==> src/rtl/ahbl_master_stage.sv <==
//============================================================================
// Module   : ahbl_master_stage
// Purpose  : Per-master AHB-Lite address stage: slave decode, hold-until-grant,
//            data-phase tracking and internal ERROR default slave.
// Revision : 1.0  initial release
//============================================================================
`default_nettype none

module ahbl_master_stage #(
    parameter logic [15:0] SLAVE_EN = 16'h000F
) (
    input  logic        HCLK,
    input  logic        HRESETN,
    input  logic [31:0] HADDR,
    input  logic [1:0]  HTRANS,
    input  logic        HWRITE,
    input  logic [2:0]  HSIZE,
    input  logic [2:0]  HBURST,
    input  logic [3:0]  HPROT,
    input  logic        HMASTLOCK,
    output logic        HREADY_M,
    output logic        HRESP_M,
    output logic [15:0] SREQ,
    output logic        SLOCK,
    input  logic [15:0] SGRANT,
    input  logic [15:0] S_HREADY,
    input  logic [15:0] S_HRESP,
    output logic [31:0] S_HADDR,
    output logic [1:0]  S_HTRANS,
    output logic        S_HWRITE,
    output logic [2:0]  S_HSIZE,
    output logic [2:0]  S_HBURST,
    output logic [3:0]  S_HPROT,
    output logic [3:0]  DP_SEL
);

    localparam logic       A_IDLE  = 1'b0;
    localparam logic       A_HOLD  = 1'b1;

    localparam logic [1:0] DP_NONE = 2'd0;
    localparam logic [1:0] DP_SLV  = 2'd1;
    localparam logic [1:0] DP_ERR1 = 2'd2;
    localparam logic [1:0] DP_ERR2 = 2'd3;

    localparam logic [1:0] C_NONSEQ = 2'b10;

    logic        r_astate;
    logic        w_anext;
    logic [1:0]  r_dp;
    logic [1:0]  w_dp_next;
    logic [3:0]  r_dp_sel;
    logic [3:0]  w_sel_next;

    logic [31:0] r_haddr;
    logic        r_hwrite;
    logic [2:0]  r_hsize;
    logic [2:0]  r_hburst;
    logic [3:0]  r_hprot;
    logic        r_hlock;

    logic        w_live;
    logic        w_live_mapped;
    logic [3:0]  w_idx;
    logic        w_req;
    logic        w_accept;
    logic        w_unmapped;
    logic        w_capture;

    // A live request exists only when the master sees HREADY high; HREADY_M
    // is forced low in A_HOLD, so the master's next address is never sampled there.
    assign w_live        = HREADY_M & HTRANS[1];
    assign w_live_mapped = SLAVE_EN[HADDR[31:28]];
    assign w_idx         = (r_astate == A_HOLD) ? r_haddr[31:28] : HADDR[31:28];
    assign w_req         = (r_astate == A_HOLD) | (w_live & w_live_mapped);
    assign w_accept      = w_req & SGRANT[w_idx] & S_HREADY[w_idx];
    assign w_unmapped    = (r_astate == A_IDLE) & w_live & ~w_live_mapped;
    assign w_capture     = (r_astate == A_IDLE) & w_req & ~w_accept;
    assign DP_SEL        = r_dp_sel;

    // Address FSM: state register
    always_ff @(posedge HCLK or negedge HRESETN) begin
        if (!HRESETN) begin
            r_astate <= A_IDLE;
        end else begin
            r_astate <= w_anext;
        end
    end

    // Address FSM: next state
    always_comb begin
        w_anext = r_astate;
        case (r_astate)
            A_IDLE:  if (w_capture) w_anext = A_HOLD;
            A_HOLD:  if (w_accept)  w_anext = A_IDLE;
            default: w_anext = A_IDLE;
        endcase
    end

    // Address FSM: outputs toward the arbiters and slaves
    always_comb begin
        SREQ     = 16'h0000;
        S_HADDR  = HADDR;
        S_HTRANS = HTRANS;
        S_HWRITE = HWRITE;
        S_HSIZE  = HSIZE;
        S_HBURST = HBURST;
        S_HPROT  = HPROT;
        SLOCK    = HMASTLOCK;
        if (r_astate == A_HOLD) begin
            S_HADDR  = r_haddr;
            S_HTRANS = C_NONSEQ;
            S_HWRITE = r_hwrite;
            S_HSIZE  = r_hsize;
            S_HBURST = r_hburst;
            S_HPROT  = r_hprot;
            SLOCK    = r_hlock;
        end
        if (w_req) begin
            SREQ = 16'h0001 << w_idx;
        end
    end

    always_ff @(posedge HCLK or negedge HRESETN) begin
        if (!HRESETN) begin
            r_haddr  <= 32'h0;
            r_hwrite <= 1'b0;
            r_hsize  <= 3'h0;
            r_hburst <= 3'h0;
            r_hprot  <= 4'h0;
            r_hlock  <= 1'b0;
        end else if (w_capture) begin
            r_haddr  <= HADDR;
            r_hwrite <= HWRITE;
            r_hsize  <= HSIZE;
            r_hburst <= HBURST;
            r_hprot  <= HPROT;
            r_hlock  <= HMASTLOCK;
        end
    end

    // Data-phase tracker
    always_ff @(posedge HCLK or negedge HRESETN) begin
        if (!HRESETN) begin
            r_dp     <= DP_NONE;
            r_dp_sel <= 4'h0;
        end else begin
            r_dp     <= w_dp_next;
            r_dp_sel <= w_sel_next;
        end
    end

    always_comb begin
        w_dp_next  = r_dp;
        w_sel_next = r_dp_sel;
        if (w_accept) begin
            w_dp_next  = DP_SLV;
            w_sel_next = w_idx;
        end else if (w_unmapped) begin
            w_dp_next = DP_ERR1;
        end else begin
            case (r_dp)
                DP_ERR1: w_dp_next = DP_ERR2;
                DP_ERR2: w_dp_next = DP_NONE;
                DP_SLV:  if (S_HREADY[r_dp_sel]) w_dp_next = DP_NONE;
                default: w_dp_next = DP_NONE;
            endcase
        end
    end

    // Response to the master; a held transfer always stalls it
    always_comb begin
        HREADY_M = 1'b1;
        HRESP_M  = 1'b0;
        if (r_astate == A_HOLD) begin
            HREADY_M = 1'b0;
        end else begin
            case (r_dp)
                DP_SLV: begin
                    HREADY_M = S_HREADY[r_dp_sel];
                    HRESP_M  = S_HRESP[r_dp_sel];
                end
                DP_ERR1: begin
                    HREADY_M = 1'b0;
                    HRESP_M  = 1'b1;
                end
                DP_ERR2: begin
                    HREADY_M = 1'b1;
                    HRESP_M  = 1'b1;
                end
                default: begin
                    HREADY_M = 1'b1;
                    HRESP_M  = 1'b0;
                end
            endcase
        end
    end

endmodule

`default_nettype wire

==> config.mk <==
export PLATFORM = ihp-sg13g2
export DESIGN_NAME = ahbl_master_stage
export DESIGN_NICKNAME = d
export VERILOG_FILES = /design/src/rtl/ahbl_master_stage.sv
export SDC_FILE = /design/constraint.sdc
export NUM_CORES = 1
export LEC_CHECK = 0
export ABC_AREA = 1
export BUFFER_PORTS_ARGS = -buffer_cell sg13g2_buf_2
export CORE_ASPECT_RATIO = 0.6
export CORE_UTILIZATION = 56
export DETAILED_ROUTE_END_ITERATION = 7
export GPL_TIMING_DRIVEN = 0
export PLACE_DENSITY = 0.95
export SLEW_MARGIN = 0
export SYNTH_ARGS = -nofsm -noshare
export SYNTH_HDL_FRONTEND = slang
export SYNTH_SLANG_ARGS = --single-unit
==> constraint.sdc <==
create_clock -name HCLK -period 4 [get_ports HCLK]
set_input_delay 0.4 -clock HCLK [delete_from_list [all_inputs] [get_ports HCLK]]
set_output_delay 0.4 -clock HCLK [all_outputs]
set_load 0.05 [all_outputs]
==> impl_metrics.yaml, run 1 <==
floorplanning:
  die_w_um: 178
  die-height_um: 121
  nWellTaps: 0
  ios: 164
  start_util: 0.578
  num_rows: 22
  dieArea_sq_um: 21400
  core_sq_um: 11800
setup_path:
  crit_path_start_kind: "register"
  worstReg2RegStart: "r_astate$_DFF_PN0_"
  crit_path_max_incr_delay_ns: 0.26
  cp-end-kind: "primary output"
  crit_top_cell: "nand3_1"
  required_ns: 3.60
  critPathArrivalTime_ns: 2.18
  r2r_slack_ns: 1.79
  crit_fanout: 8
  crit_chain: "buf_8 -> buf_8 -> buf_1 -> nand2b_1 -> nand3_1 -> nand3_1 -> nand3_1 -> nand3_1 -> nand4_1 -> nand2_2 -> buf_8 -> buf_1 -> nand3_1 -> nor2_1 -> buf_2"
  critPathKind: "reg -> out"
  worstRegToRegCells: 19
  cpMaxStageDelayCell: "nand4_1"
  rr_endpoint: "r_haddr[22]$_DFFE_PN0P_"
detailed_routing:
  drt-pass1-iter-count: 4
  detail-route-antenna-nets: 0
  drc: 0
  avgViaCountPerCell: 5.51
  drt-total-wl_um: 17200
  via_count: 3645
  drt_iter0_drc: 190
  post_drt_wl_per_cell_um: 26.0
global_routing:
  grt_pass1_vias: 3912
  grt_max_degree: 9
  grt_antenna_before_repair: 0
  grt-ovfl-total: 0
  grt_pass1_wl_um: 26300
  grt_use_total: 0.108
sta:
  drv_slew: 0
  layout_min_cycle_time_ns: 2.58
  hold_viol: 0
  skew_ns: 0.00370
  fmax_ghz: 0.387
  rsz0062_at_grt: "no"
  setup_tns_ns: 0
  tightest_slew_ns: 0.278
  drv_fanout: 0
  finalCritPeriodShare: 0.646
  fin_ws_ns: 1.42
  setup-violations-final: 0
  relSlewSlack: 0.889
hold_path:
  min_delay_worst_endpoint: "r_haddr[30]$_DFFE_PN0P_"
  min-delay-start: "r_haddr[30]$_DFFE_PN0P_"
  min_path_type: "reg -> reg"
  hold_depth: 1
synthesis:
  netlist_area_sq_um: 6830
  yosysTopAreaCellShare: 0.366
  yosysSeqAreaShare: 0.366
  synth_nets: 549
  yosys-top-cells-area: "dfrbpq_1 (37%), nand2_2 (14%), mux2_1 (11%)"
  synth_cell_type_count: 26
  synthCells: 453
  synth_warnings: 1
  synth_seq_cells: 51
  synth_commonest_cells: "nand2_1 (95), nand2_2 (90), dfrbpq_1 (51)"
  synthFlopType: "dfrbpq_1"
  avgSynthCellArea_sq_um: 15.1
  synth.most_common_cell: "nand2_1"
  yosysTopAreaCell: "dfrbpq_1"
run:
  maxCapViolCount: 0
clock_network:
  clkTransAtPathRegs_ns: 0.03
  clock_latency_ns: 0.17
  numCtsBuffers: 9
  clock_path_buffers: 2
  cts.sinks: 51
  cts_setup_buffers: 0
  htree_levels: 3
  cts_tree: "built"
  cts_resized: 0
  cts_root_buf: "buf_8"
  cts.hold.buffers_added: 0
placed_design:
  dp_hpwl_um: 14700
  gp_congestion: 0.563
  dp_slack_ns: 1.64
  port_buffers: 163
  place_area_sq_um: 8540
power_and_ir_drop:
  power.total_uw: 2920
  seq_power_share: 0.372
  p_sw_frac: 0.390
  clockPowerShare: 0.101
  power_density_nw_per_um2: 332
  power.leakage_uw: 0.262
  ir_worst_vdd_uv: 4730
  power.switching_uw: 1140
  pwr-share-comb: 0.526
  power.internal_uw: 1780
final_layout:
  n_antenna_cell: 0
  nFillCells: 554
  nets: 754
  drive_above_1_share: 0.464
  final_area_sq_um: 8780
  areaGrowthSynthToFinish_pct: 28.4
outcome:
  outcome: "completed"
-- routing by layer --
metal   routed length [um]  share of wire  track usage  vias up
Metal2                9270           0.54        0.270     1653
Metal1                   -              -            -     1902
Metal5                   0              0            0        -
Metal3                7460           0.43        0.170       90
Metal4                 453          0.026      0.00327        0
-- area by class of cell --
| cell class | instances | area (sq um) | area share |
|---|---|---|---|
| timing repair buffer | 194 | 1700 | 0.194 |
| buffer | 28 | 622 | 0.0709 |
| multi-input combinational | 353 | 3580 | 0.408 |
| clock inverter | 5 | 27.2 | 0.00310 |
| clock buffer | 9 | 212 | 0.0242 |
| sequential | 51 | 2500 | 0.285 |
| inverter | 21 | 131 | 0.0149 |
-- cells in the final DEF (no fill, tap or decap), types with 8 or more instances in the layout --
cell type,Yosys,routed
nor2_1,23,23
buf_2,3,166
buf_8,10,19
a22oi_1,8,8
nor2_2,13,13
nand2b_1,20,20
nand2_2,90,90
mux2_1,40,40
buf_1,6,37
nand2_1,95,95
nand3_1,39,39
inv_1,16,21
dfrbpq_1,51,51
-- cells by family after synthesis --
| group | count (synthesis) | synth area share |
|---|---|---|
| buffers and inverters | 49 | 0.110 |
| AOI/OAI and AO/OA | 23 | 0.0347 |
| muxes | 40 | 0.106 |
| and+or+nand+nor | 290 | 0.383 |
| DFF | 51 | 0.366 |
-- worst max-delay path: cells and delay by family, from the launching register on --
kind                   cells  cell delay (ns)
buffers and inverters      6             0.74
DFF                        1             0.20
and+or+nand+nor            9             1.06
-- sequential cells by signal (all words and copies together) (netlist names) --
register / count
r_haddr: 32
DP_SEL: 4
r_hprot: 4
r_hburst: 3
r_hsize: 3
r_dp: 2
r_astate: 1
r_hlock: 1
r_hwrite: 1
-- through the flow --
stage                     std cells  hold slack [ns]   util
after CTS                       661            0.288  0.743
after global routing            661            0.294  0.743
after detailed placement        647            0.280  0.723
after floorplan                 453            0.265      -
after global placement          616            0.275  0.704
final                           661            0.289  0.743
-- power groups by stage --
| stage | Clock, uW | Sequential (uW) | Combinational, uW |
|---|---|---|---|
| detailed placement | 0 | 1090 | 1530 |
| finish | 295 | 1090 | 1540 |
| CTS | 300 | 1090 | 1530 |
| floorplan | 0 | 1090 | 1100 |
| global route | 318 | 1100 | 1650 |
| global placement | 0 | 1080 | 1440 |
-- worst max path at each step --
stage	cells after the start	startpoint	to	slack (ns)
finish	15	DP_SEL[2]$_DFFE_PN0P_	SREQ[15]	1.42
global route	15	DP_SEL[2]$_DFFE_PN0P_	SREQ[10]	1.21
CTS	15	DP_SEL[2]$_DFFE_PN0P_	SREQ[7]	1.44
detailed placement	15	DP_SEL[2]$_DFFE_PN0P_	SREQ[15]	1.64
global placement	13	S_HREADY[15]	SREQ[4]	1.91
floorplan	13	DP_SEL[0]$_DFFE_PN0P_	SREQ[12]	1.92
(Power assumes the default switching activity.)
==> run 2, diff against run 1 <==
--- a/config.mk
+++ b/config.mk
@@ -5,13 +5,13 @@
 export SDC_FILE = /design/constraint.sdc
 export NUM_CORES = 1
 export LEC_CHECK = 0
-export ABC_AREA = 1
+export ABC_AREA = 0
 export BUFFER_PORTS_ARGS = -buffer_cell sg13g2_buf_2
 export CORE_ASPECT_RATIO = 0.6
-export CORE_UTILIZATION = 56
+export CORE_UTILIZATION = 49
 export DETAILED_ROUTE_END_ITERATION = 7
 export GPL_TIMING_DRIVEN = 0
-export PLACE_DENSITY = 0.95
+export PLACE_DENSITY = 0.9
 export SLEW_MARGIN = 0
 export SYNTH_ARGS = -nofsm -noshare
 export SYNTH_HDL_FRONTEND = slang
==> constraint.sdc (replaced) <==
create_clock -name HCLK -period 2.47 [get_ports HCLK]
set_input_delay 0.247 -clock HCLK [delete_from_list [all_inputs] [get_ports HCLK]]
set_output_delay 0.247 -clock HCLK [all_outputs]
set_load 0.05 [all_outputs]
==> impl_metrics.yaml, run 2 <==
outcome:
  outcome: "completed"
setup_path:
  required_ns: 2.52
  crit_fanout: 8
  critPathArrivalTime_ns: 2.34
  worst-path-buf-inv: 8
  crit_path_max_incr_delay_ns: 0.20
  crit_path_start_kind: "register"
  cpMaxStageDelayCell: "mux2_1"
  cp-end-kind: "register"
  crit_chain: "buf_8 -> buf_1 -> mux2_1 -> buf_4 -> buf_8 -> buf_1 -> nand3_1 -> a21oi_1 -> nor4_2 -> mux2_2 -> nand3_1 -> buf_8 -> buf_16 -> buf_1 -> mux2_1"
  critPathKind: "reg -> reg"
  worstReg2RegStart: "r_astate$_DFF_PN0_"
  critPathTopFamily: "buffers and inverters"
  crit_start: "r_astate$_DFF_PN0_"
synthesis:
  synthCells: 280
  yosys-top-cells-area: "dfrbpq_1 (43%), mux2_1 (29%), mux4_1 (4.6%)"
  yosysTopAreaCellShare: 0.430
  yosysSeqAreaShare: 0.430
  yosys.area_share.xor_xnor: 0.00250
  synth_cell_type_count: 26
  synth_commonest_cells: "mux2_1 (93), dfrbpq_1 (51), nand2_1 (16)"
  synth_nets: 376
  avgSynthCellArea_sq_um: 20.7
  synth-compound-area-share: 0.0397
  synth.most_common_cell: "mux2_1"
  synthFlopType: "dfrbpq_1"
  yosysTopAreaCell: "dfrbpq_1"
  synth_warnings: 1
  synth_seq_cells: 51
  yosys.area_share.simple: 0.121
  post_synth_mux_area_share: 0.340
  synth_comb_area_leader: "multiplexers"
  netlist_area_sq_um: 5800
sta:
  setup_tns_ns: 0
  rsz0062_at_grt: "no"
  setup-violations-final: 0
  relSlewSlack: 0.885
  drv_slew: 0
  hold_viol: 0
  fin_ws_ns: 0.186
  tightest_slew_ns: 0.289
  finalCritPeriodShare: 0.924
  fmax_ghz: 0.438
  drv_fanout: 0
  layout_min_cycle_time_ns: 2.28
  skew_ns: 0.00378
clock_network:
  cts.sinks: 51
  cts_root_buf: "buf_8"
  clock_latency_ns: 0.17
  cts_tree: "built"
  clkTransAtPathRegs_ns: 0.03
  clock_path_buffers: 2
  numCtsBuffers: 9
  htree_levels: 3
power_and_ir_drop:
  clockPowerShare: 0.110
  power.switching_uw: 1430
  pwr-share-comb: 0.471
  power.leakage_uw: 0.274
  ir_worst_vdd_uv: 5790
  seq_power_share: 0.419
  power_density_nw_per_um2: 553
  p_sw_frac: 0.334
  power.internal_uw: 2840
detailed_routing:
  drt-pass1-iter-count: 4
  drc: 0
  route.metal3.wl_um: 6860
  drt_iter0_drc: 113
  top_layer: "Metal4"
  drt-total-wl_um: 15000
  detail-route-antenna-nets: 0
  post_drt_wl_per_cell_um: 31.1
  drt-metal2-wl_um: 7830
  avgViaCountPerCell: 5.85
  via_count: 2832
  wl_metal4_um: 333
final_layout:
  regMostFlops: "r_haddr"
  drive_above_1_share: 0.395
  nets: 577
  layout_commonest_cell: "buf_2"
  final_area_sq_um: 7730
  final_cell_mix: "buf_2 (167), mux2_1 (93), dfrbpq_1 (51), buf_1 (30), nand2_1 (15)"
  areaGrowthSynthToFinish_pct: 33.1
  largest_reg_flops: 32
  fin_util: 0.695
  n_antenna_cell: 0
global_routing:
  grt_pass1_wl_um: 22400
  grt_use_total: 0.0960
  grt_antenna_before_repair: 0
  grt_pass1_vias: 2998
  grt-ovfl-total: 0
  grt_max_degree: 9
floorplanning:
  nWellTaps: 0
  core_sq_um: 11100
  start_util: 0.522
  num_rows: 21
  ios: 164
  die_w_um: 176
  die-height_um: 119
  dieArea_sq_um: 20900
hold_path:
  min_path_type: "in -> reg"
  min-delay-start: "HADDR[20]"
placed_design:
  dp_hpwl_um: 12800
  gp_congestion: 0.574
  dp_slack_ns: 0.0928
  place_area_sq_um: 7460
  port_buffers: 163
run:
  maxCapViolCount: 0
-- run 2: timing repair --
item | in CTS | in global routing
hold buffers | 0 | 0
endpoints found under the setup margin | 0 | 23
setup buffers | 0 | 3
resized for setup | 0 | 3
-- run 2: layer usage --
layer | global-route usage | up-vias
Metal3 | 0.158 | 69
Metal1 | - | 1457
Metal5 | 0 | -
Metal2 | 0.236 | 1306
Metal4 | 0 | 0
-- run 2: logic make-up (layout without fill, tap and decap cells) --
family | after synthesis | after routing
DFF | 51 | 51
and+or+nand+nor | 80 | 80
muxes | 101 | 101
xor gates and xnor gates | 1 | 1
AOI/OAI and AO/OA | 23 | 23
buffers and inverters | 24 | 228
-- run 2: final cells by class --
cell class                 count  area (sq um)
clock buffer                   9           212
inverter                       7          38.1
buffer                        17           348
timing repair buffer         190          1680
fill                         530          3400
clock inverter                 5          27.2
multi-input combinational    205          2920
sequential                    51          2500
-- run 2: worst paths after layout --
| check | endpoint | slack [ns] | cells after the start |
|---|---|---|---|
| max | r_haddr[19]$_DFFE_PN0P_ | 0.19 | 15 |
| max in group asynchronous | r_haddr[1]$_DFFE_PN0P_ | 1.28 | 5 |
| min reg2reg | r_haddr[4]$_DFFE_PN0P_ | 0.32 | 1 |
| min | r_haddr[20]$_DFFE_PN0P_ | 0.27 | 2 |
| min in group asynchronous | r_hprot[1]$_DFFE_PN0P_ | 0.38 | 2 |
| max reg2reg | r_haddr[19]$_DFFE_PN0P_ | 0.19 | 15 |
-- run 2: power groups by stage --
stage | registers [uW] | logic, uW | clock network (uW)
2_1_floorplan | 1790 | 1430 | 0
3_3_place_gp | 1780 | 1890 | 0
3_5_place_dp | 1790 | 1990 | 0
4_1_cts | 1790 | 1990 | 478
5_1_grt | 1820 | 2130 | 509
6_report | 1790 | 2010 | 469
-- run 2: through the flow --
| stage | hold slack, ns | cells | total power, uW |
|---|---|---|---|
| global route | 0.256 | 484 | 4460 |
| floorplan | 0.297 | 280 | 3220 |
| detailed placement | 0.311 | 467 | 3780 |
| global placement | 0.309 | 443 | 3670 |
| finish | 0.272 | 484 | 4270 |
| CTS | 0.261 | 481 | 4260 |
==> run 3, diff against run 2 <==
--- a/config.mk
+++ b/config.mk
@@ -9,6 +9,7 @@
 export BUFFER_PORTS_ARGS = -buffer_cell sg13g2_buf_2
 export CORE_ASPECT_RATIO = 0.6
 export CORE_UTILIZATION = 49
+export CTS_BUF_LIST = sg13g2_buf_16
 export DETAILED_ROUTE_END_ITERATION = 7
 export GPL_TIMING_DRIVEN = 0
 export PLACE_DENSITY = 0.9
==> impl_metrics.yaml, run 3 (synthesized netlist as in run 2, its figures left out) <==
setup_path:
  worst-path-buf-inv: 8
  critPathTopFamily: "buffers and inverters"
  worstReg2RegStart: "r_astate$_DFF_PN0_"
  crit_path_max_incr_delay_ns: 0.18
  crit_chain: "buf_8 -> buf_1 -> mux2_1 -> buf_4 -> buf_8 -> buf_1 -> or2_1 -> a21oi_1 -> nor4_2 -> mux2_2 -> nand3_1 -> buf_8 -> buf_16 -> buf_1 -> mux2_1"
  cp-end-kind: "register"
  cpMaxStageDelayCell: "dfrbpq_1"
  critPathKind: "reg -> reg"
  crit_start: "r_astate$_DFF_PN0_"
  critPathArrivalTime_ns: 2.32
  crit_fanout: 8
  crit_path_start_kind: "register"
  required_ns: 2.51
final_layout:
  drive_above_1_share: 0.395
  regMostFlops: "r_haddr"
  fin_cells: 484
  layout_commonest_cell: "buf_2"
  areaGrowthSynthToFinish_pct: 36.5
  final_cell_mix: "buf_2 (167), mux2_1 (93), dfrbpq_1 (51), buf_1 (30), nand2_1 (15)"
  nets: 577
  n_antenna_cell: 0
  largest_reg_flops: 32
  final_area_sq_um: 7920
  nFillCells: 509
global_routing:
  grt_use_total: 0.0967
  grt_max_degree: 9
  grt_antenna_before_repair: 0
  grt-ovfl-total: 0
  grt_pass1_vias: 2982
  grt_pass1_wl_um: 22400
sta:
  worst_hold_slack_ns: 0.284
  layout_min_cycle_time_ns: 2.28
  tightest_slew_ns: 0.294
  setup_tns_ns: 0
  setup-violations-final: 0
  drv_fanout: 0
  finalCritPeriodShare: 0.923
  fmax_ghz: 0.438
  drv_slew: 0
  hold_viol: 0
  skew_ns: 0.00139
  relSlewSlack: 0.883
  rsz0062_at_grt: "no"
placed_design:
  place_area_sq_um: 7460
  port_buffers: 163
  placed_cells: 467
  gp_congestion: 0.574
  dp_hpwl_um: 12800
outcome:
  outcome: "completed"
clock_network:
  clock_latency_ns: 0.16
  cts.sinks: 51
  cts_tree: "built"
  numCtsBuffers: 9
  clkTransAtPathRegs_ns: 0.02
  cts.hold.buffers_added: 0
  cts_root_buf: "buf_16"
  clock_path_buffers: 2
  htree_levels: 3
floorplanning:
  core_sq_um: 11100
  nWellTaps: 0
  die-height_um: 119
  start_util: 0.522
  die_w_um: 176
  num_rows: 21
  dieArea_sq_um: 20900
  ios: 164
hold_path:
  min_path_type: "in -> reg"
  min-delay-start: "HADDR[12]"
run:
  maxCapViolCount: 0
detailed_routing:
  drc: 0
  via_count: 2853
  detail-route-antenna-nets: 0
  avgViaCountPerCell: 5.89
  post_drt_wl_per_cell_um: 31.3
  drt-pass1-iter-count: 4
  drt-total-wl_um: 15100
  drt_iter0_drc: 146
power_and_ir_drop:
  power.leakage_uw: 0.268
  ir_worst_vdd_uv: 5820
  power_density_nw_per_um2: 579
[run 3: changes by cell type in the layout (fill, tap and decap cells not counted)]
cell    delta
buf_16     +9
buf_8      -9
[run 3: final timing paths]
| check | end | slack, ns | depth (start not counted) |
|---|---|---|---|
| setup reg to reg | r_haddr[14]$_DFFE_PN0P_ | 0.19 | 15 |
| hold reg to reg | r_haddr[4]$_DFFE_PN0P_ | 0.31 | 1 |
| min in group asynchronous | r_hprot[3]$_DFFE_PN0P_ | 0.41 | 2 |
| setup / recovery | r_haddr[14]$_DFFE_PN0P_ | 0.19 | 15 |
| hold / removal | r_haddr[12]$_DFFE_PN0P_ | 0.28 | 2 |
| max in group asynchronous | r_haddr[1]$_DFFE_PN0P_ | 1.24 | 5 |
[run 3: repair_timing]
item | CTS | global route
hold endpoints to repair | 0 | 0
setup endpoints to repair | 0 | 20
gates resized for setup | 0 | 3
setup buffers | 0 | 3
[run 3: routing by layer]
metal,wire length (um),GRT usage,vias to the layer above
Metal1,-,-,1456
Metal2,7940,0.240,1326
Metal3,6850,0.157,71
Metal4,360,0,0
Metal5,0,0,-
[run 3: power by group]
part,total (uW),switching [uW],internal (uW)
clock network,776,241,535
registers,1790,142,1650
logic,2020,1100,921
[run 3: per-stage QoR]
step	utilization	setup WS (ns)	power (uW)
2_1_floorplan	-	0.454	3220
3_3_place_gp	0.655	0.521	3670
3_5_place_dp	0.670	0.0928	3780
4_1_cts	0.709	0.0662	4570
5_1_grt	0.712	0.00858	4770
6_report	0.712	0.189	4590
[run 3: final cells by class]
class                      count  area, sq um  area share
multi-input combinational    205         2920       0.369
sequential                    51         2500       0.315
buffer                        17          348      0.0440
clock buffer                   9          408      0.0515
clock inverter                 5         27.2     0.00343
timing repair buffer         190         1680       0.212
inverter                       7         38.1     0.00481
